This run uses the IHP SG13G2 PDK with a modified .lib file. The gates' delay, capacitance and power values were changed, so the results differ from those of the original IHP SG13G2. The other PDK files (.lef, .gds, wire RC) are unchanged.

<file path="config.mk">
export PLATFORM = ihp-sg13g2
export DESIGN_NAME = ahb_lite_cmd_master
export DESIGN_NICKNAME = d
export VERILOG_FILES = /design/src/rtl/ahb_lite_cmd_master.sv
export SDC_FILE = /design/constraint.sdc
export NUM_CORES = 1
export LEC_CHECK = 0
export BUFFER_PORTS_ARGS = -buffer_cell sg13g2_buf_4
export CAP_MARGIN = 40
export CORE_MARGIN = 35
export CORE_UTILIZATION = 55
export CTS_BUF_LIST = sg13g2_buf_8
export DETAILED_ROUTE_END_ITERATION = 10
export LIB_FILES = /design/modified/sg13g2_stdcell_typ_1p20V_25C.lib
export MAX_ROUTING_LAYER = Metal4
export PLACE_DENSITY = 0.79
export SETUP_SLACK_MARGIN = 0.4
export SLEW_MARGIN = 10
export SYNTH_ARGS = -nofsm -noshare
export SYNTH_HDL_FRONTEND = slang
export SYNTH_SLANG_ARGS = --single-unit
</file>
<file path="constraint.sdc">
create_clock -name hclk -period 2.6 [get_ports hclk]
set_input_delay 0.39 -clock hclk [delete_from_list [all_inputs] [get_ports hclk]]
set_output_delay 0.39 -clock hclk [all_outputs]
set_load 0.05 [all_outputs]
</file>
<file path="src/rtl/ahb_lite_cmd_master.sv">
// rtl/ahb_lite_cmd_master.sv - AHB-Lite single-word initiator fed from a command FIFO
// Pipelined address/data phases, wait-state and two-cycle ERROR handling, one response per command.
package ahb_lite_pkg;
   typedef enum logic [1:0] {
      HTRANS_IDLE   = 2'b00,
      HTRANS_BUSY   = 2'b01,
      HTRANS_NONSEQ = 2'b10,
      HTRANS_SEQ    = 2'b11
   } ahb_htrans_enum;

   typedef enum logic [2:0] {
      HBURST_SINGLE = 3'b000,
      HBURST_INCR   = 3'b001
   } ahb_hburst_enum;

   typedef enum logic [2:0] {
      HSIZE_BYTE = 3'b000,
      HSIZE_HALF = 3'b001,
      HSIZE_WORD = 3'b010
   } ahb_hsize_enum;

   typedef enum logic {
      HRESP_OKAY  = 1'b0,
      HRESP_ERROR = 1'b1
   } ahb_hresp_enum;
endpackage

module ahb_lite_cmd_master
   import ahb_lite_pkg::*;
#(
   parameter int CMD_DEPTH = 4
) (
   input  logic           hclk,
   input  logic           hreset,
   input  logic           cmd_valid,
   output logic           cmd_ready,
   input  logic           cmd_write,
   input  logic [31:0]    cmd_addr,
   input  logic [31:0]    cmd_wdata,
   output logic           rsp_valid,
   output logic           rsp_write,
   output logic [31:0]    rsp_rdata,
   output logic           rsp_err,
   output logic           busy,
   output logic [31:0]    haddr,
   output logic           hwrite,
   output ahb_htrans_enum htrans,
   output ahb_hburst_enum hburst,
   output ahb_hsize_enum  hsize,
   output logic [3:0]     hprot,
   output logic           hsel,
   output logic [31:0]    hwdata,
   input  logic [31:0]    hrdata,
   input  logic           hready,
   input  ahb_hresp_enum  hresp
);
   localparam int PTR_W = $clog2(CMD_DEPTH);
   localparam int CNT_W = PTR_W + 1;

   typedef struct packed {
      logic        write;
      logic [31:0] addr;
      logic [31:0] wdata;
   } cmd_t;

   typedef enum logic [1:0] {
      ST_IDLE   = 2'b00,
      ST_ACTIVE = 2'b01,
      ST_ERR    = 2'b10
   } state_t;

   state_t           state;
   state_t           state_nxt;
   cmd_t             fifo_mem [CMD_DEPTH];
   logic [PTR_W-1:0] wr_ptr;
   logic [PTR_W-1:0] rd_ptr;
   logic [CNT_W-1:0] count;
   logic             push;
   logic             pop;
   logic             fifo_empty;
   logic             err_first;
   logic             done;
   cmd_t             ap;
   logic             dp_valid;
   logic             dp_write;
   logic [31:0]      dp_wdata;

   assign fifo_empty = (count == '0);
   assign cmd_ready  = (count != CNT_W'(CMD_DEPTH));
   assign push       = cmd_valid && cmd_ready;
   // First ERROR cycle: the slave has not yet accepted the pending address phase, so it can be withdrawn.
   assign err_first  = dp_valid && !hready && (hresp == HRESP_ERROR);
   assign done       = dp_valid && hready;

   assign haddr  = ap.addr;
   assign hwrite = ap.write;
   assign hwdata = dp_wdata;
   assign hburst = HBURST_SINGLE;
   assign hsize  = HSIZE_WORD;
   assign hprot  = 4'b0011;
   assign hsel   = (htrans == HTRANS_NONSEQ);
   assign busy   = !fifo_empty || (state != ST_IDLE) || dp_valid;

   always_ff @(posedge hclk) begin
      if (hreset) state <= ST_IDLE;
      else        state <= state_nxt;
   end

   always_comb begin
      state_nxt = state;
      pop       = 1'b0;
      htrans    = HTRANS_IDLE;
      case (state)
         ST_IDLE: begin
            if (hready && !fifo_empty) begin
               state_nxt = ST_ACTIVE;
               pop       = 1'b1;
            end
         end
         ST_ACTIVE: begin
            if (err_first) begin
               state_nxt = ST_ERR;
            end else begin
               htrans = HTRANS_NONSEQ;
               if (hready) begin
                  if (!fifo_empty) pop = 1'b1;
                  else             state_nxt = ST_IDLE;
               end
            end
         end
         ST_ERR: begin
            if (hready) state_nxt = ST_ACTIVE;
         end
         default: state_nxt = ST_IDLE;
      endcase
   end

   always_ff @(posedge hclk) begin
      if (push) fifo_mem[wr_ptr] <= '{write: cmd_write, addr: cmd_addr & 32'hFFFF_FFFC, wdata: cmd_wdata};
   end

   always_ff @(posedge hclk) begin
      if (hreset) begin
         wr_ptr    <= '0;
         rd_ptr    <= '0;
         count     <= '0;
         ap        <= '0;
         dp_valid  <= 1'b0;
         dp_write  <= 1'b0;
         dp_wdata  <= '0;
         rsp_valid <= 1'b0;
         rsp_write <= 1'b0;
         rsp_err   <= 1'b0;
         rsp_rdata <= '0;
      end else begin
         if (push) wr_ptr <= wr_ptr + PTR_W'(1);
         if (pop) begin
            ap     <= fifo_mem[rd_ptr];
            rd_ptr <= rd_ptr + PTR_W'(1);
         end
         case ({push, pop})
            2'b10:   count <= count + CNT_W'(1);
            2'b01:   count <= count - CNT_W'(1);
            default: count <= count;
         endcase
         if (hready) begin
            dp_valid <= (state == ST_ACTIVE);
            if (state == ST_ACTIVE) begin
               dp_write <= ap.write;
               dp_wdata <= ap.wdata;
            end
         end
         rsp_valid <= done;
         rsp_write <= done && dp_write;
         rsp_err   <= done && (hresp == HRESP_ERROR);
         rsp_rdata <= (done && !dp_write && (hresp == HRESP_OKAY)) ? hrdata : '0;
      end
   end
endmodule
</file>
<file path="ihp-sg13g2_excerpts/config.mk">
# From ihp-sg13g2/config.mk (excerpt)
# The design's config.mk overrides what is set with ?=.
export DONT_USE_CELLS += \
sg13g2_lgcp_1 \
sg13g2_sighold \
sg13g2_slgcp_1 \
sg13g2_dfrbp_2
export CORE_MARGIN ?= 17.5
export PLACE_DENSITY ?= 0.65
export MIN_ROUTING_LAYER    ?= Metal2
export MAX_ROUTING_LAYER    ?= Metal5
</file>
<file path="ihp-sg13g2_excerpts/tech.lef">
# From ihp-sg13g2/lef/sg13g2_tech.lef (excerpt)
LAYER Metal1
  TYPE ROUTING ;
  DIRECTION HORIZONTAL ;
  PITCH 0.42 ;
  WIDTH 0.16 ;
END Metal1
LAYER Metal2
  TYPE ROUTING ;
  DIRECTION VERTICAL ;
  PITCH 0.48 ;
  WIDTH 0.20 ;
END Metal2
LAYER Metal3
  TYPE ROUTING ;
  DIRECTION HORIZONTAL ;
  PITCH 0.42 ;
  WIDTH 0.20 ;
END Metal3
LAYER Metal4
  TYPE ROUTING ;
  DIRECTION VERTICAL ;
  PITCH 0.48 ;
  WIDTH 0.20 ;
END Metal4
LAYER Metal5
  TYPE ROUTING ;
  DIRECTION HORIZONTAL ;
  PITCH 0.42 ;
  WIDTH 0.20 ;
END Metal5
# From ihp-sg13g2/lef/sg13g2_stdcell.lef (excerpt)
SITE CoreSite
  CLASS CORE ;
  SIZE 0.48 BY 3.78 ;
END CoreSite
</file>
<file path="ihp-sg13g2_excerpts/setRC.tcl">
# From ihp-sg13g2/setRC.tcl (excerpt)
# Resistance in kohm and capacitance in pF, per um of wire. Final timing uses extracted values instead.
set_layer_rc -layer Metal2 -resistance 2.53519E-03 -capacitance 1.69121E-04
set_layer_rc -layer Metal3 -resistance 1.54329E-03 -capacitance 1.82832E-04
set_layer_rc -layer Metal4 -resistance 6.31424E-04 -capacitance 1.66454E-04
set_layer_rc -layer Metal5 -resistance 6.84051E-04 -capacitance 8.57431E-05
set_wire_rc -signal -resistance 2.07259E-03 -capacitance 1.73072E-04
set_wire_rc -clock -resistance 2.48603E-03 -capacitance 1.44812E-04
</file>
<file path="ihp-sg13g2_excerpts/modified/cells.lib">
/* modified .lib: these are not the original PDK's values */
/* An excerpt, not the whole library; the values are the modified ones that the flow read. It holds,
   for a selection of cell families, the type with the most total area after synthesis of the first
   run. Some cells of the worst setup path after layout of the first run are included. Some of that
   path's arcs have their delay table, with only the index points near the path's slews and loads.
   Of an arc's conditions, only those that set its delay on the path are kept. The other tables are
   samples, cut to their first index points. Other cells, attributes and tables are omitted. */
/* /design/modified/sg13g2_stdcell_typ_1p20V_25C.lib (modified) */
library (sg13g2_stdcell_typ_1p20V_25C) {
  delay_model : table_lookup;
  capacitive_load_unit (1,pf);
  leakage_power_unit : "1pW";
  time_unit : "1ns";
  voltage_unit : "1V";
  nom_voltage : 1.2;
  power_lut_template (POWER_7x7ds1) {
    variable_1 : input_transition_time;
    variable_2 : total_output_net_capacitance;
  }
  lu_table_template (TIMING_DELAY_7x7ds1) {
    variable_1 : input_net_transition;
    variable_2 : total_output_net_capacitance;
  }
  power_lut_template (passive_POWER_7x1ds1) {
    variable_1 : input_transition_time;
  }
  cell (sg13g2_a22oi_1) {
    area : 10.8486;
    cell_leakage_power : 130.533;
    pin (Y) {
      direction : "output";
      function : "!((A1*A2)+(B1*B2))";
      timing () {
        related_pin : "B2";
        timing_sense : negative_unate;
        timing_type : combinational;
        when : "(A1 * !A2)";
        cell_fall (TIMING_DELAY_7x7ds1) {
          index_1 ("0.0966, 0.174");
          index_2 ("0.001, 0.0234");
          values ( \
            "0.0796009, 0.226657", \
            "0.0986578, 0.274681" \
          );
        }
      }
      internal_power () {
        related_pin : "B2";
        rise_power (POWER_7x7ds1) {
          index_1 ("0.0186, 0.0966");
          index_2 ("0.001, 0.0234, 0.039");
          values ( \
            "0.0043663, 0.0047786, 0.0047587", \
            "0.00391949, 0.00439707, 0.00449901" \
          );
        }
      }
    }
    pin (A1) {
      direction : "input";
      capacitance : 0.00226564;
    }
    pin (A2) {
      direction : "input";
      capacitance : 0.00225985;
    }
    pin (B1) {
      direction : "input";
      capacitance : 0.00221765;
    }
    pin (B2) {
      direction : "input";
      capacitance : 0.00220123;
    }
  }
  cell (sg13g2_and2_1) {
    area : 9.072;
    cell_leakage_power : 93.5748;
    pin (X) {
      direction : "output";
      function : "(A*B)";
    }
    pin (A) {
      direction : "input";
      capacitance : 0.00172894;
    }
    pin (B) {
      direction : "input";
      capacitance : 0.00172456;
    }
  }
  cell (sg13g2_and3_2) {
    area : 12.7008;
    pin (X) {
      direction : "output";
      function : "(A*B*C)";
      timing () {
        related_pin : "B";
        timing_sense : positive_unate;
        timing_type : combinational;
        cell_rise (TIMING_DELAY_7x7ds1) {
          index_1 ("0.0966, 0.174");
          index_2 ("0.001, 0.0468, 0.078");
          values ( \
            "0.221161, 0.349821, 0.415284", \
            "0.25845, 0.389229, 0.454971" \
          );
        }
      }
    }
    pin (A) {
      direction : "input";
      capacitance : 0.00173703;
    }
    pin (B) {
      direction : "input";
      capacitance : 0.00171629;
    }
    pin (C) {
      direction : "input";
      capacitance : 0.00171893;
    }
  }
  cell (sg13g2_buf_1) {
    area : 7.2576;
    pin (X) {
      direction : "output";
      function : "A";
      timing () {
        related_pin : "A";
        timing_sense : positive_unate;
        timing_type : combinational;
        cell_rise (TIMING_DELAY_7x7ds1) {
          index_1 ("0.0186, 0.0966, 0.174, 0.3294");
          index_2 ("0.001, 0.0234, 0.039, 0.0648");
          values ( \
            "0.0467188, 0.108396, 0.149358, 0.21697", \
            "0.0779958, 0.140274, 0.181302, 0.248809", \
            "0.0975607, 0.160532, 0.201482, 0.269102", \
            "0.124934, 0.190542, 0.231415, 0.298729" \
          );
        }
      }
    }
    pin (A) {
      direction : "input";
      capacitance : 0.00176544;
    }
  }
  cell (sg13g2_buf_16) {
    area : 45.36;
    cell_leakage_power : 1648.61;
    pin (X) {
      direction : "output";
      function : "A";
    }
    pin (A) {
      direction : "input";
      capacitance : 0.0132989;
    }
  }
  cell (sg13g2_dfrbpq_1) {
    area : 48.9888;
    cell_leakage_power : 668.776;
    pin (Q) {
      direction : "output";
      function : "IQ";
      timing () {
        related_pin : "CLK";
        timing_sense : non_unate;
        timing_type : rising_edge;
        cell_rise (TIMING_DELAY_7x7ds1) {
          index_1 ("0.0186, 0.0966");
          index_2 ("0.0234, 0.039, 0.0648");
          values ( \
            "0.257005, 0.307252, 0.390621", \
            "0.301254, 0.351635, 0.434589" \
          );
        }
      }
    }
    pin (CLK) {
      direction : "input";
      capacitance : 0.00188338;
      internal_power () {
        rise_power (passive_POWER_7x1ds1) {
          index_1 ("0.0186, 0.0966, 0.174");
          values ( \
            "0.0132562, 0.0127926, 0.0128243" \
          );
        }
      }
    }
    pin (D) {
      direction : "input";
      capacitance : 0.000965342;
    }
    pin (RESET_B) {
      direction : "input";
      capacitance : 0.00345893;
    }
    ff (IQ,IQN) {
      clear : "RESET_B'";
      clocked_on : "CLK";
      next_state : "D";
    }
  }
  cell (sg13g2_inv_1) {
    area : 5.4432;
    cell_leakage_power : 73.7137;
    pin (Y) {
      direction : "output";
      function : "!(A)";
      timing () {
        related_pin : "A";
        timing_sense : negative_unate;
        timing_type : combinational;
        cell_rise (TIMING_DELAY_7x7ds1) {
          index_1 ("0.0186, 0.0966");
          index_2 ("0.001, 0.0234");
          values ( \
            "0.0226212, 0.0933866", \
            "0.0438167, 0.140117" \
          );
        }
      }
    }
    pin (A) {
      direction : "input";
      capacitance : 0.00249468;
    }
  }
  cell (sg13g2_mux2_1) {
    area : 18.144;
    cell_leakage_power : 157.657;
    pin (X) {
      direction : "output";
      function : "(!S*A0)+(S*A1)";
      timing () {
        related_pin : "A0";
        timing_sense : positive_unate;
        timing_type : combinational;
        cell_rise (TIMING_DELAY_7x7ds1) {
          index_1 ("0.0186, 0.0966, 0.174");
          index_2 ("0.001, 0.0234");
          values ( \
            "0.0676534, 0.128128", \
            "0.0980647, 0.158824", \
            "0.118759, 0.180283" \
          );
        }
      }
      internal_power () {
        related_pin : "S";
        rise_power (POWER_7x7ds1) {
          index_1 ("0.0186, 0.0966");
          index_2 ("0.001, 0.0234");
          values ( \
            "0.012889, 0.0134295", \
            "0.0127593, 0.0132724" \
          );
        }
      }
    }
    pin (A0) {
      direction : "input";
      capacitance : 0.00197419;
    }
    pin (A1) {
      direction : "input";
      capacitance : 0.00204807;
    }
    pin (S) {
      direction : "input";
      capacitance : 0.00358572;
    }
  }
  cell (sg13g2_nand2_1) {
    area : 7.2576;
    cell_leakage_power : 51.1847;
    pin (Y) {
      direction : "output";
      function : "!(A*B)";
      timing () {
        related_pin : "A";
        timing_sense : negative_unate;
        timing_type : combinational;
        cell_rise (TIMING_DELAY_7x7ds1) {
          index_1 ("0.0186, 0.0966, 0.174");
          index_2 ("0.001, 0.0234, 0.039");
          values ( \
            "0.0186288, 0.0712254, 0.106679", \
            "0.0358386, 0.106201, 0.142919", \
            "0.044427, 0.133913, 0.175016" \
          );
        }
      }
    }
    pin (A) {
      direction : "input";
      capacitance : 0.00253962;
    }
    pin (B) {
      direction : "input";
      capacitance : 0.00262075;
    }
  }
  cell (sg13g2_nor2_1) {
    area : 7.2576;
    cell_leakage_power : 107.801;
    pin (Y) {
      direction : "output";
      function : "!(A+B)";
      timing () {
        related_pin : "A";
        timing_sense : negative_unate;
        timing_type : combinational;
        cell_rise (TIMING_DELAY_7x7ds1) {
          index_1 ("0.0186, 0.0966");
          index_2 ("0.001, 0.0234");
          values ( \
            "0.0331388, 0.136604", \
            "0.0518324, 0.161192" \
          );
        }
      }
    }
    pin (A) {
      direction : "input";
      capacitance : 0.0026758;
    }
    pin (B) {
      direction : "input";
      capacitance : 0.00256877;
    }
  }
  cell (sg13g2_o21ai_1) {
    area : 9.072;
    cell_leakage_power : 135.505;
    pin (Y) {
      direction : "output";
      function : "!((A1+A2)*B1)";
      timing () {
        related_pin : "A1";
        timing_sense : negative_unate;
        timing_type : combinational;
        cell_rise (TIMING_DELAY_7x7ds1) {
          index_1 ("0.0186, 0.0966, 0.174");
          index_2 ("0.001, 0.0234, 0.039");
          values ( \
            "0.0808782, 0.270589, 0.400491", \
            "0.115371, 0.309799, 0.440043", \
            "0.1378, 0.343356, 0.474077" \
          );
        }
      }
    }
    pin (A1) {
      direction : "input";
      capacitance : 0.00316926;
    }
    pin (A2) {
      direction : "input";
      capacitance : 0.00314016;
    }
    pin (B1) {
      direction : "input";
      capacitance : 0.00301705;
    }
  }
  cell (sg13g2_or3_1) {
    area : 12.7008;
    pin (X) {
      direction : "output";
      function : "(A+B+C)";
      timing () {
        related_pin : "B";
        timing_sense : positive_unate;
        timing_type : combinational;
        cell_rise (TIMING_DELAY_7x7ds1) {
          index_1 ("0.0966, 0.174, 0.3294");
          index_2 ("0.0234, 0.039");
          values ( \
            "0.193408, 0.243479", \
            "0.224413, 0.274436", \
            "0.270028, 0.320308" \
          );
        }
      }
    }
    pin (A) {
      direction : "input";
      capacitance : 0.0022051;
    }
    pin (B) {
      direction : "input";
      capacitance : 0.00214849;
    }
    pin (C) {
      direction : "input";
      capacitance : 0.00204262;
    }
  }
  cell (sg13g2_or4_1) {
    area : 14.5152;
    cell_leakage_power : 121.627;
    pin (X) {
      direction : "output";
      function : "(A+B+C+D)";
    }
    pin (A) {
      direction : "input";
      capacitance : 0.00219967;
    }
    pin (B) {
      direction : "input";
      capacitance : 0.00212258;
    }
    pin (C) {
      direction : "input";
      capacitance : 0.00209473;
    }
    pin (D) {
      direction : "input";
      capacitance : 0.00202495;
    }
  }
  cell (sg13g2_tiehi) {
    area : 7.2576;
    cell_leakage_power : 48.7755;
    pin (L_HI) {
      direction : "output";
      function : "1";
    }
  }
  cell (sg13g2_xor2_1) {
    area : 14.5152;
    cell_leakage_power : 121.979;
    pin (X) {
      direction : "output";
      function : "(A^B)";
      timing () {
        related_pin : "A";
        timing_sense : non_unate;
        timing_type : combinational;
        cell_rise (TIMING_DELAY_7x7ds1) {
          index_1 ("0.0186, 0.0966");
          index_2 ("0.001, 0.0234, 0.039");
          values ( \
            "0.0722332, 0.23452, 0.345671", \
            "0.107428, 0.275233, 0.386745" \
          );
        }
      }
    }
    pin (A) {
      direction : "input";
      capacitance : 0.00419405;
    }
    pin (B) {
      direction : "input";
      capacitance : 0.003749;
    }
  }
}
</file>
# results with the modified .lib
# Yosys cells after proc, flatten, opt, wreduce, memory -nomap -nowiden
# Memories as Yosys holds them, arrays and structs flattened. A register that Yosys moved wholly into a read port is not among the register bits.
# Cells that the tools add are included.
# word_totals
latchBits	0
wordCells	66
register_bits	110
rom_bits	0
ramBits	252
output_inout_bits	115
n_memories	1
# classes
n_mux	16
add_sub_neg	4
n_shift	0
n_eq_ne	10
div_mod_pow	0
n_lt_le_gt_ge	0
n_mul	0
bitwise	2
reduce_logical	21
# mem_list
name	words	word_bits	rd	rd_ports_with_merged_regs	write_ports	line_no	rtl
fifo_mem	4	63	1	1	1	74	cmd_t fifo_mem [CMD_DEPTH];
# ops
op	count
2-bit 2-to-1 mux	7
1-bit logical AND	9
3-bit inequality test, second input constant	3
2-bit equality test, second input constant	3
1-bit 2-to-1 mux	6
2-bit one-hot mux with 3 select lines	1
3-bit one-hot mux with 2 select lines	1
2-bit by 1-bit adder with 2-bit output, second input constant	2
2-bit by 1-bit equality test with 1-bit output, second input constant	2
2-bit inequality test, second input constant	2
4-bit AND reduction	1
2-bit nonzero test	2
3-bit by 1-bit adder with 3-bit output, second input constant	1
1-bit logical NOT	3
3-bit logical NOT	1
3-bit by 1-bit subtractor with 3-bit output, second input constant	1
2-bit logical NOT	1
1-bit logical OR	2
1-bit NOT	2
1-bit one-hot mux with 2 select lines	1
2-bit AND reduction	1
2-bit OR reduction	1

# Longest topological paths before layout
# Gate-level depths: netlist of the first run.
# logic_depth
ltp_word	7
ltp_mapped	8

# Worst setup path after synthesis of the first run
# Ideal clock, no wire load.
# synth_path
kind	input to output
startpoint	input hready
endpoint	output htrans[1]
setup_slack_ns	1.100
path_buffers	2
required_time_ns	2.210
t_arrival_ns	1.110
cell_stages	5
path_cell_list	buf_8 > nor2b_1 > and2_1 > nor2b_1 > buf_1
# synth_via
elab_chain_len	5
# synth_rtl
item	line_no	rtl
start: declaration	54	input logic hready,
1-bit logical NOT	92	assign err_first = dp_valid && !hready && (hresp == HRESP_ERROR);
1-bit logical AND (2 in series)	92	
2-bit 2-to-1 mux	121	if (err_first) begin
2-bit 2-to-1 mux	113	case (state)
end: declaration	47	output ahb_htrans_enum htrans,
# Every way passes these cells.

# Worst setup path after layout of the first run
# layout_path
startpoint	register count[0]
endpoint	register ap[22] (netlist name)
# layout_via
elab_chain_len	5
# layout_rtl
item	line_no	rtl
start: declaration	77	logic [CNT_W-1:0] count;
start signal: assignment	162	2'b10: count <= count + CNT_W'(1);
start signal: assignment	163	2'b01: count <= count - CNT_W'(1);
start signal: assignment	164	default: count <= count;
3-bit logical NOT *	88	assign fifo_empty = (count == '0);
1-bit 2-to-1 mux / 1-bit logical NOT (equally long branches)	n/a	
1-bit 2-to-1 mux / 1-bit logical AND (equally long branches)	125, 115	
1-bit 2-to-1 mux, on equally long branches	121, 115	
1-bit one-hot mux with 2 select lines *	113	
# Mark *: on every way between the ends. The rest lies on a longest branch, timed or not.
# A chain may end at the register's enable or synchronous reset.

# Use of the excerpt's cells after synthesis of the first run
# synth_cells_by_type
lib_cell	count	area_um2
dfrbpq_1	393	19252.6
mux2_1	252	4572.3
a22oi_1	64	694.3
buf_16	13	589.7
nand2_1	73	529.8
buf_1	62	450.0
inv_1	69	375.6
and2_1	36	326.6
nor2_1	10	72.6
o21ai_1	5	45.4
xor2_1	2	29.0
or4_1	1	14.5
and3_2	1	12.7
or3_1	1	12.7
tiehi	1	7.3
types not in the excerpt (22)	176	3908.2
total	1159	30893.2

# Worst setup path after layout of the first run, arc by arc
# Extracted parasitics: loads include the wires, and delays are computed at the effective capacitance, not at the whole load.
# layout_launch
kind	register to register
launch_clk_at_ns	0.2644
# layout_arcs
lib_cell	arc	edge_in_out	wire_delay_in_ns	input_transition_ns	load_cap_pF	cell_delay_ns
dfrbpq_1	CLK->Q	rise->rise	0.0000	0.0266	0.0298	0.2819
or3_1	B->X	rise->rise	0.0002	0.1464	0.0355	0.2515
and3_2	B->X	rise->rise	0.0007	0.1725	0.0427	0.3762
buf_1	A->X	rise->rise	0.0008	0.1635	0.0518	0.2317
buf_1	A->X	rise->rise	0.0008	0.2030	0.0177	0.1500
buf_1	A->X	rise->rise	0.0002	0.0776	0.0263	0.1400
a22oi_1	B2->Y	rise->fall	0.0004	0.1067	0.0044	0.1048
inv_1	A->Y	fall->rise	0.0000	0.0886	0.0027	0.0486
# layout_path_end
t_arrival_ns	1.8521
required_time_ns	2.7204
setup_slack_ns	0.8683

# results with the modified .lib
==> report_table.html, run 1 <==
<table>
<tr><th>Metric</th><th>Value</th></tr>
<tr><th colspan="2">Timing</th></tr>
<tr><td>Upper clock frequency limit</td><td>577 MHz</td></tr>
<tr><td>Final number of setup-violating endpoints</td><td>0</td></tr>
<tr><td>Max-fanout violation count</td><td>0</td></tr>
<tr><td>Final slew viol count</td><td>0</td></tr>
<tr><td>Hold Violations, Final</td><td>0</td></tr>
<tr><td>Fin crit period</td><td>around 1.7 ns</td></tr>
<tr><td>Setup tns final</td><td>0 ns</td></tr>
<tr><td>Fin Clk Skew</td><td>0.0130 ns</td></tr>
<tr><td>Rel. slew slack</td><td>0.860</td></tr>
<tr><td>Fin crit share</td><td>0.666</td></tr>
<tr><td>Unrepaired setup endpoints after global routing</td><td>no</td></tr>
<tr><td>Transition time of the tightest slew-check pin</td><td>0.350 ns</td></tr>
<tr><th colspan="2">Power and ir drop</th></tr>
<tr><td>Worst vdd rail ir drop</td><td>6.16 mV</td></tr>
<tr><td>Total power consumption of the routed design</td><td>~0.018 W</td></tr>
<tr><td>Relative contribution of sequential cells to total power</td><td>0.685</td></tr>
<tr><td>Clk network pwr share</td><td>0.206</td></tr>
<tr><td>Power density cells</td><td>between 400 and 500 mW/mm^2</td></tr>
<tr><td>Switching power as a share of total power</td><td>0.116</td></tr>
<tr><td>Reported leakage power</td><td>between 1000 and 1500 nW</td></tr>
<tr><td>Portion of total power attributed to combinational logic</td><td>0.109</td></tr>
<tr><td>Psw</td><td>approximately 0.0021 W</td></tr>
<tr><td>Cell-internal power</td><td>between 0.015 and 0.02 W</td></tr>
<tr><th colspan="2">Floorplanning</th></tr>
<tr><td>Total I/O pin count</td><td>217</td></tr>
<tr><td># rows</td><td>61</td></tr>
<tr><td>Area of the die</td><td>~0.094 mm^2</td></tr>
<tr><td>Tapcell Cnt</td><td>0</td></tr>
<tr><td>Die width</td><td>307 um</td></tr>
<tr><td>Starting Density</td><td>0.566</td></tr>
<tr><td>Height of the die</td><td>a little over 300 um</td></tr>
<tr><td>Core region area</td><td>0.0546 mm^2</td></tr>
<tr><th colspan="2">Route</th></tr>
<tr><td>DRT Wirelength</td><td>approximately 55000 um</td></tr>
<tr><td>Number of vias after detailed routing</td><td>roughly 9700</td></tr>
<tr><td>Routed vias/inst</td><td>5.35</td></tr>
<tr><td>First DRT Iteration DRCs</td><td>approximately 460</td></tr>
<tr><td>Post-route ant nets</td><td>0</td></tr>
<tr><td>Detailed-route wire length per cell</td><td>30.2 um</td></tr>
<tr><td>Number of design rule violations left after detail routing</td><td>0</td></tr>
<tr><td>Length of the first detailed-routing pass in iterations</td><td>6</td></tr>
<tr><th colspan="2">Worst hold path</th></tr>
<tr><td>Kind of path behind the tightest hold check</td><td>in2reg</td></tr>
<tr><td>Hold Crit Depth</td><td>2</td></tr>
<tr><th colspan="2">Global routing</th></tr>
<tr><td>Wire length of the first global-routing pass</td><td>81700 um</td></tr>
<tr><td>Global route overflow</td><td>0</td></tr>
<tr><td>Pin count of the biggest net entering global routing</td><td>9</td></tr>
<tr><td>Number of global-route vias before repair</td><td>about 11000</td></tr>
<tr><td>Overall track demand over capacity in global routing</td><td>0.103</td></tr>
<tr><td>Initial antenna violation count</td><td>0</td></tr>
<tr><th colspan="2">Layout</th></tr>
<tr><td>Fillcell total</td><td>2403</td></tr>
<tr><td>Share of cells above drive strength 1</td><td>0.155</td></tr>
<tr><td>N_diodes</td><td>0</td></tr>
<tr><td>Total number of nets in the final design</td><td>1907</td></tr>
<tr><td>Fin cells</td><td>1812</td></tr>
<tr><td>Layout area overhead</td><td>20.3%</td></tr>
<tr><th colspan="2">Critical path</th></tr>
<tr><td>Kind of start point of the critical path</td><td>flop</td></tr>
<tr><td>Kind of end point of the critical path</td><td>flop</td></tr>
<tr><td>Data arrival time of the worst path</td><td>1.85 ns</td></tr>
<tr><td>Critical path class</td><td>reg2reg</td></tr>
<tr><td>Count of cells along the worst register-to-register path</td><td>7</td></tr>
<tr><td>Critical path data required time</td><td>around 2.7 ns</td></tr>
<tr><td>Maximum fanout along the worst path</td><td>8</td></tr>
<tr><th colspan="2">CTS</th></tr>
<tr><td>CTS buffer count</td><td>between 50 and 60</td></tr>
<tr><td>Count of hold buffers inserted by post-cts repair</td><td>0</td></tr>
<tr><td>CTS clk-pin slew, worst paths</td><td>roughly 0.030 ns</td></tr>
<tr><td>Maximum count of clock buffers along a single path</td><td>3</td></tr>
<tr><td>Clock root buffer master</td><td>buf_8</td></tr>
<tr><td>H-tree Lvls</td><td>3</td></tr>
<tr><td>Clock tree from TritonCTS</td><td>built</td></tr>
<tr><td>Clock tree sinks</td><td>approximately 390</td></tr>
<tr><td>Post CTS Setup Buffer Count</td><td>0</td></tr>
<tr><td>Worst-Skew Late Latency</td><td>around 0.27 ns</td></tr>
<tr><td>Number of gates resized after cts</td><td>0</td></tr>
<tr><th colspan="2">Synthesis</th></tr>
<tr><td>Top cells by area in the synthesized netlist</td><td>dfrbpq_1, mux2_1, mux4_1</td></tr>
<tr><td>Ys Warns</td><td>1</td></tr>
<tr><td>Proportion of netlist area held by the largest area contributor</td><td>0.623</td></tr>
<tr><td>Number of instances in the synthesized netlist</td><td>around 1200</td></tr>
<tr><td>Mean Syn Cell Area</td><td>~27 um^2</td></tr>
<tr><td>Top flip-flop cell by instance count after synthesis</td><td>dfrbpq_1</td></tr>
<tr><td>Synth cell types</td><td>37</td></tr>
<tr><td>Netlist area before placement</td><td>0.0309 mm^2</td></tr>
<tr><td>Sequential element share of the synthesized area</td><td>0.623</td></tr>
<tr><td>Dominant cell type by area after synthesis</td><td>dfrbpq_1</td></tr>
<tr><td>Number of synthesized register bits</td><td>~390</td></tr>
<tr><th colspan="2">Place</th></tr>
<tr><td>Inst Count DP</td><td>~1700</td></tr>
<tr><td>Post-DP HPWL</td><td>between 40000 and 50000 um</td></tr>
<tr><td>Weighted congestion reported at the end of routability-driven placement</td><td>between 0.7 and 0.8</td></tr>
<tr><td>Total of buffers placed on input and output ports</td><td>between 200 and 250</td></tr>
<tr><th colspan="2">Run status</th></tr>
<tr><td>Outcome</td><td>complete, no violations</td></tr>
<tr><th colspan="2">Run</th></tr>
<tr><td>Max Cap Viol</td><td>0</td></tr>
</table>
-- sequential cells by signal (all words and copies together) (netlist names) --
name,cells
state,2
rsp_err,1
wr_ptr,2
rsp_rdata,32
dp_write,1
rd_ptr,2
rsp_write,1
hwrite,1
ap,32
rsp_valid,1
fifo_mem,252
count,3
haddr,30
dp_valid,1
hwdata,32
-- area by class of cell --
type                            instances  area [um^2]  share of cell area
Clock buffer                           65         1530              0.0413
Timing Repair Buffer                  305         3680              0.0990
Inverter                               70          383              0.0103
Sequential cell                       393        19300               0.518
Tie cell                              406         2950              0.0793
Clock inverter                          3         21.8            0.000586
Multi-Input combinational cell        570         9350               0.252
-- synth_stat cells (2+ instances only) --
cell,count
and2_1,36
inv_1,69
nand2_1,73
mux2_1,252
dfrbpq_1,393
nor2b_1,3
a22oi_1,64
nor2_1,10
buf_2,15
buf_1,62
a21oi_2,2
buf_8,25
mux4_1,63
nand2b_1,2
nor2b_2,2
xor2_1,2
buf_4,9
a221oi_1,2
a21oi_1,38
buf_16,13
nor3_2,2
o21ai_1,5
nand3_1,3
-- metrics by stage --
stage	setup WS (ns)	hold WS, ns	util	cell area [um^2]
2_1_floorplan	1.10	0.296	-	33800
3_3_place_gp	0.765	0.317	0.653	35600
3_5_place_dp	0.714	0.320	0.653	35600
4_1_cts	0.869	0.266	0.681	37200
5_1_grt	0.728	0.230	0.681	37200
6_report	0.868	0.294	0.681	37200
-- worst max-delay path, cell delays in order (launching register included) --
cell      delay (ns)
dfrbpq_1        0.28
or3_1           0.25
and3_2          0.38
buf_1           0.23
buf_1           0.15
buf_1           0.14
a22oi_1         0.10
inv_1           0.05
-- layer usage --
layer / wire length (um) / share of wire / up-vias / track usage
Metal5: 0 / 0 / - / -
Metal4: 279 / 0.0051 / 0 / 0
Metal3: 25900 / 0.47 / 72 / 0.129
Metal2: 28500 / 0.52 / 4300 / 0.173
Metal1: - / - / 5325 / -
-- placed cells by master, fill, tap and decap left out, types with 2 or more instances in the layout --
cell,count
a21oi_1,38
a21oi_2,2
a221oi_1,2
a22oi_1,64
and2_1,36
buf_1,100
buf_2,4
buf_4,201
buf_8,65
dfrbpq_1,393
inv_1,71
mux2_1,252
mux4_1,63
nand2_1,73
nand2b_1,2
nand3_1,3
nor2_1,10
nor2b_1,3
nor2b_2,2
nor3_2,2
o21ai_1,5
tiehi,396
tielo,10
xor2_1,2
-- power groups by stage --
stage / clock, W / sequential, W / combinational [W]
2_1_floorplan: 0 / 0.0121 / 0.00167
3_3_place_gp: 0 / 0.0122 / 0.00188
3_5_place_dp: 0 / 0.0123 / 0.00193
4_1_cts: 0.00371 / 0.0122 / 0.00195
5_1_grt: 0.00391 / 0.0123 / 0.00207
6_report: 0.00366 / 0.0122 / 0.00195
-- final timing paths --
kind | slack (ns) | startpoint | end
min reg2reg | 0.33 | fifo_mem[3][29] | fifo_mem[3][29]
max | 0.87 | count[0] | ap[22]
min | 0.29 | hrdata[20] | rsp_rdata[20]
max reg2reg | 0.87 | count[0] | ap[22]
-- cell families (layout without fill, tap and decap cells) --
kind of cell,after synthesis,count (layout),synth area share
flip-flops,393,393,0.623
AND/OR/NAND/NOR,140,140,0.0381
multiplexers,315,315,0.226
AO/OA/AOI/OAI,112,112,0.0374
other,2,406,0.000470
XOR/XNOR,3,3,0.00141
buffers and inverters,194,443,0.0738
Note: power is estimated with default switching activity, not from simulation.
==> run 2: changes to the inputs <==
Settings changed: CORE_UTILIZATION 55 to 53.
Clock period 2.6 ns to 1.4 ns, I/O delays scaled along.
# results with the modified .lib
==> run 2 against run 1 <==
Global-route usage is 0.12 points higher. Combinational power increased by 130%. Sequential power increased by 85%. Flip-flop and latch count is the same. Cell count increased by 5.8%. Sequential share of layout area down 5.4 points. Die area increased by 2.9%. Critical endpoint is now ap[10]. Largest power group unchanged.
==> report_table.html, run 2 (synthesis gave the netlist of run 1 again) <==
<table>
<tr><th>Metric</th><th>Value</th></tr>
<tr><th colspan="2">Worst hold path</th></tr>
<tr><td>Hold Crit Depth</td><td>2</td></tr>
<tr><td>Hold wc startpoint</td><td>hreset</td></tr>
<tr><td>Kind of path behind the tightest hold check</td><td>in2reg</td></tr>
<tr><td>End point of the worst hold path</td><td>state[1]</td></tr>
<tr><th colspan="2">CTS</th></tr>
<tr><td>CTS clk-pin slew, worst paths</td><td>0.03 ns</td></tr>
<tr><td>Worst-Skew Late Latency</td><td>0.26 ns</td></tr>
<tr><td>H-tree Lvls</td><td>3</td></tr>
<tr><td>Clock root buffer master</td><td>buf_8</td></tr>
<tr><td>Clock tree sinks</td><td>393</td></tr>
<tr><td>Maximum count of clock buffers along a single path</td><td>3</td></tr>
<tr><td>Clock tree from TritonCTS</td><td>built</td></tr>
<tr><td>Count of hold buffers inserted by post-cts repair</td><td>0</td></tr>
<tr><td>CTS buffer count</td><td>59</td></tr>
<tr><th colspan="2">Global routing</th></tr>
<tr><td>Number of global-route vias before repair</td><td>between 10000 and 15000</td></tr>
<tr><td>Pin count of the biggest net entering global routing</td><td>9</td></tr>
<tr><td>Initial antenna violation count</td><td>0</td></tr>
<tr><td>Overall track demand over capacity in global routing</td><td>0.104</td></tr>
<tr><td>Global route overflow</td><td>0</td></tr>
<tr><td>Wire length of the first global-routing pass</td><td>between 80000 and 90000 um</td></tr>
<tr><th colspan="2">Critical path</th></tr>
<tr><td>Reg-to-reg critical path endpoint</td><td>ap[10]</td></tr>
<tr><td>Count of cells along the worst register-to-register path</td><td>10</td></tr>
<tr><td>Kind of end point of the critical path</td><td>flop</td></tr>
<tr><td>Maximum fanout along the worst path</td><td>4</td></tr>
<tr><td>Critical path data required time</td><td>about 1.5 ns</td></tr>
<tr><td>Source of the worst register-to-register timing path</td><td>count[1]</td></tr>
<tr><td>Data arrival time of the worst path</td><td>around 1.5 ns</td></tr>
<tr><td>Setup slack of the worst register-to-register path</td><td>0.05 ns</td></tr>
<tr><td>Critical path class</td><td>reg2reg</td></tr>
<tr><td>Kind of start point of the critical path</td><td>flop</td></tr>
<tr><th colspan="2">Layout</th></tr>
<tr><td>Total number of nets in the final design</td><td>slightly above 2000</td></tr>
<tr><td>Register ranked first by flip-flop count</td><td>fifo_mem</td></tr>
<tr><td>Share of cells above drive strength 1</td><td>0.232</td></tr>
<tr><td>Most used cells in the layout excluding fill and tap cells</td><td>tiehi, dfrbpq_1, mux2_1</td></tr>
<tr><td>Layout area overhead</td><td>34.4%</td></tr>
<tr><td>Utilization after layout</td><td>0.724</td></tr>
<tr><td>Largest register FFs</td><td>about 250</td></tr>
<tr><td>Most common cell after layout, fill and taps aside</td><td>tiehi</td></tr>
<tr><td>N_diodes</td><td>0</td></tr>
<tr><th colspan="2">Power and ir drop</th></tr>
<tr><td>Total power consumption of the routed design</td><td>~0.034 W</td></tr>
<tr><td>Reported leakage power</td><td>between 1000 and 1500 nW</td></tr>
<tr><td>Worst vdd rail ir drop</td><td>approximately 11 mV</td></tr>
<tr><td>Power density cells</td><td>around 820 mW/mm^2</td></tr>
<tr><th colspan="2">Route</th></tr>
<tr><td>Post-route ant nets</td><td>0</td></tr>
<tr><td>Length of the first detailed-routing pass in iterations</td><td>4</td></tr>
<tr><td>Routed vias/inst</td><td>5.42</td></tr>
<tr><td>Number of vias after detailed routing</td><td>10400</td></tr>
<tr><td>DRT Wirelength</td><td>about 60000 um</td></tr>
<tr><td>Number of design rule violations left after detail routing</td><td>0</td></tr>
<tr><td>First DRT Iteration DRCs</td><td>around 470</td></tr>
<tr><td>Detailed-route wire length per cell</td><td>about 31 um</td></tr>
<tr><th colspan="2">Timing</th></tr>
<tr><td>Unrepaired setup endpoints after global routing</td><td>yes</td></tr>
<tr><td>Hold Violations, Final</td><td>0</td></tr>
<tr><td>Fin Clk Skew</td><td>~0.0097 ns</td></tr>
<tr><td>Fin crit period</td><td>between 1 and 1.5 ns</td></tr>
<tr><td>Fin crit share</td><td>0.961</td></tr>
<tr><td>Final slew viol count</td><td>0</td></tr>
<tr><td>Max-fanout violation count</td><td>0</td></tr>
<tr><td>Rel. slew slack</td><td>0.886</td></tr>
<tr><td>Upper clock frequency limit</td><td>743 MHz</td></tr>
<tr><td>Transition time of the tightest slew-check pin</td><td>approximately 0.29 ns</td></tr>
<tr><td>Final number of setup-violating endpoints</td><td>0</td></tr>
<tr><th colspan="2">Floorplanning</th></tr>
<tr><td>Die width</td><td>slightly above 300 um</td></tr>
<tr><td>Area of the die</td><td>between 0.09 and 0.1 mm^2</td></tr>
<tr><td>Core region area</td><td>0.0574 mm^2</td></tr>
<tr><td>Tapcell Cnt</td><td>0</td></tr>
<tr><td>Total I/O pin count</td><td>217</td></tr>
<tr><td># rows</td><td>between 60 and 70</td></tr>
<tr><td>Starting Density</td><td>0.538</td></tr>
<tr><td>Height of the die</td><td>a little over 300 um</td></tr>
<tr><th colspan="2">Place</th></tr>
<tr><td>Post-DP HPWL</td><td>around 44000 um</td></tr>
<tr><td>Total of buffers placed on input and output ports</td><td>~200</td></tr>
<tr><td>Weighted congestion reported at the end of routability-driven placement</td><td>between 0.7 and 0.8</td></tr>
<tr><th colspan="2">Run</th></tr>
<tr><td>Max Cap Viol</td><td>0</td></tr>
<tr><th colspan="2">Run status</th></tr>
<tr><td>Outcome</td><td>complete, no violations</td></tr>
</table>
[run 2: power breakdown]
group / switching, W / internal, W
Sequential: 0.000696 / 0.0219
Clock: 0.00222 / 0.00461
Combinational: 0.00110 / 0.00331
[run 2: critical path, cell delays in order (launching register included)]
cell and delay [ns]:
dfrbpq_2 0.22, or3_1 0.21, buf_1 0.08, buf_1 0.06, and3_2 0.16, buf_8 0.09, buf_8 0.07, buf_16 0.07
buf_8 0.07, a22oi_1 0.12, inv_1 0.06
[run 2: how the worst max path moves through the flow]
stage	start	to	slack [ns]	cells after the start
6_report	count[1]	ap[10]	0.05	10
5_1_grt	count[2]	busy	-0.007	4
4_1_cts	count[2]	haddr[12]	0.11	10
3_5_place_dp	count[1]	ap[30]	-0.01	6
3_3_place_gp	cmd_valid	fifo_mem[0][53]	0.03	8
2_1_floorplan	count[0]	busy	0.34	4
[run 2: area by class of cell]
class / instances / area (um^2)
Clock inverter: 3 / 21.8
Timing Repair Buffer: 411 / 7990
Clock buffer: 65 / 1530
Multi-Input combinational cell: 570 / 9370
Fill cell: 2188 / 15900
Sequential cell: 393 / 19300
Inverter: 70 / 386
Tie cell: 406 / 2950
[run 2: metrics by stage]
| stage | setup TNS (ns) | instance area, um^2 | worst slack, ns | cells | hold slack, ns |
|---|---|---|---|---|---|
| after floorplan | 0 | 34100 | 0.339 | 1563 | 0.296 |
| after CTS | 0 | 38600 | 0.107 | 1883 | 0.0890 |
| after global placement | 0 | 35900 | 0.0308 | 1774 | 0.317 |
| final | 0 | 41500 | 0.0541 | 1918 | 0.117 |
| after detailed placement | -0.00970 | 35900 | -0.00970 | 1774 | 0.320 |
| after global routing | -0.00718 | 41500 | -0.00718 | 1918 | 0.0813 |
[run 2: timing repair]
item                       in CTS  in global routing
setup endpoints to repair     363                374
gates resized for setup       129                236
setup buffers                  41                 35
pin swaps                      13                 25
[run 2: routing by layer]
metal,GRT usage,vias to the layer above,wire (um),share of wire
Metal5,-,-,0,0
Metal4,0,0,518,0.0087
Metal3,0.127,98,26900,0.45
Metal2,0.179,4757,32400,0.54
Metal1,-,5548,-,-
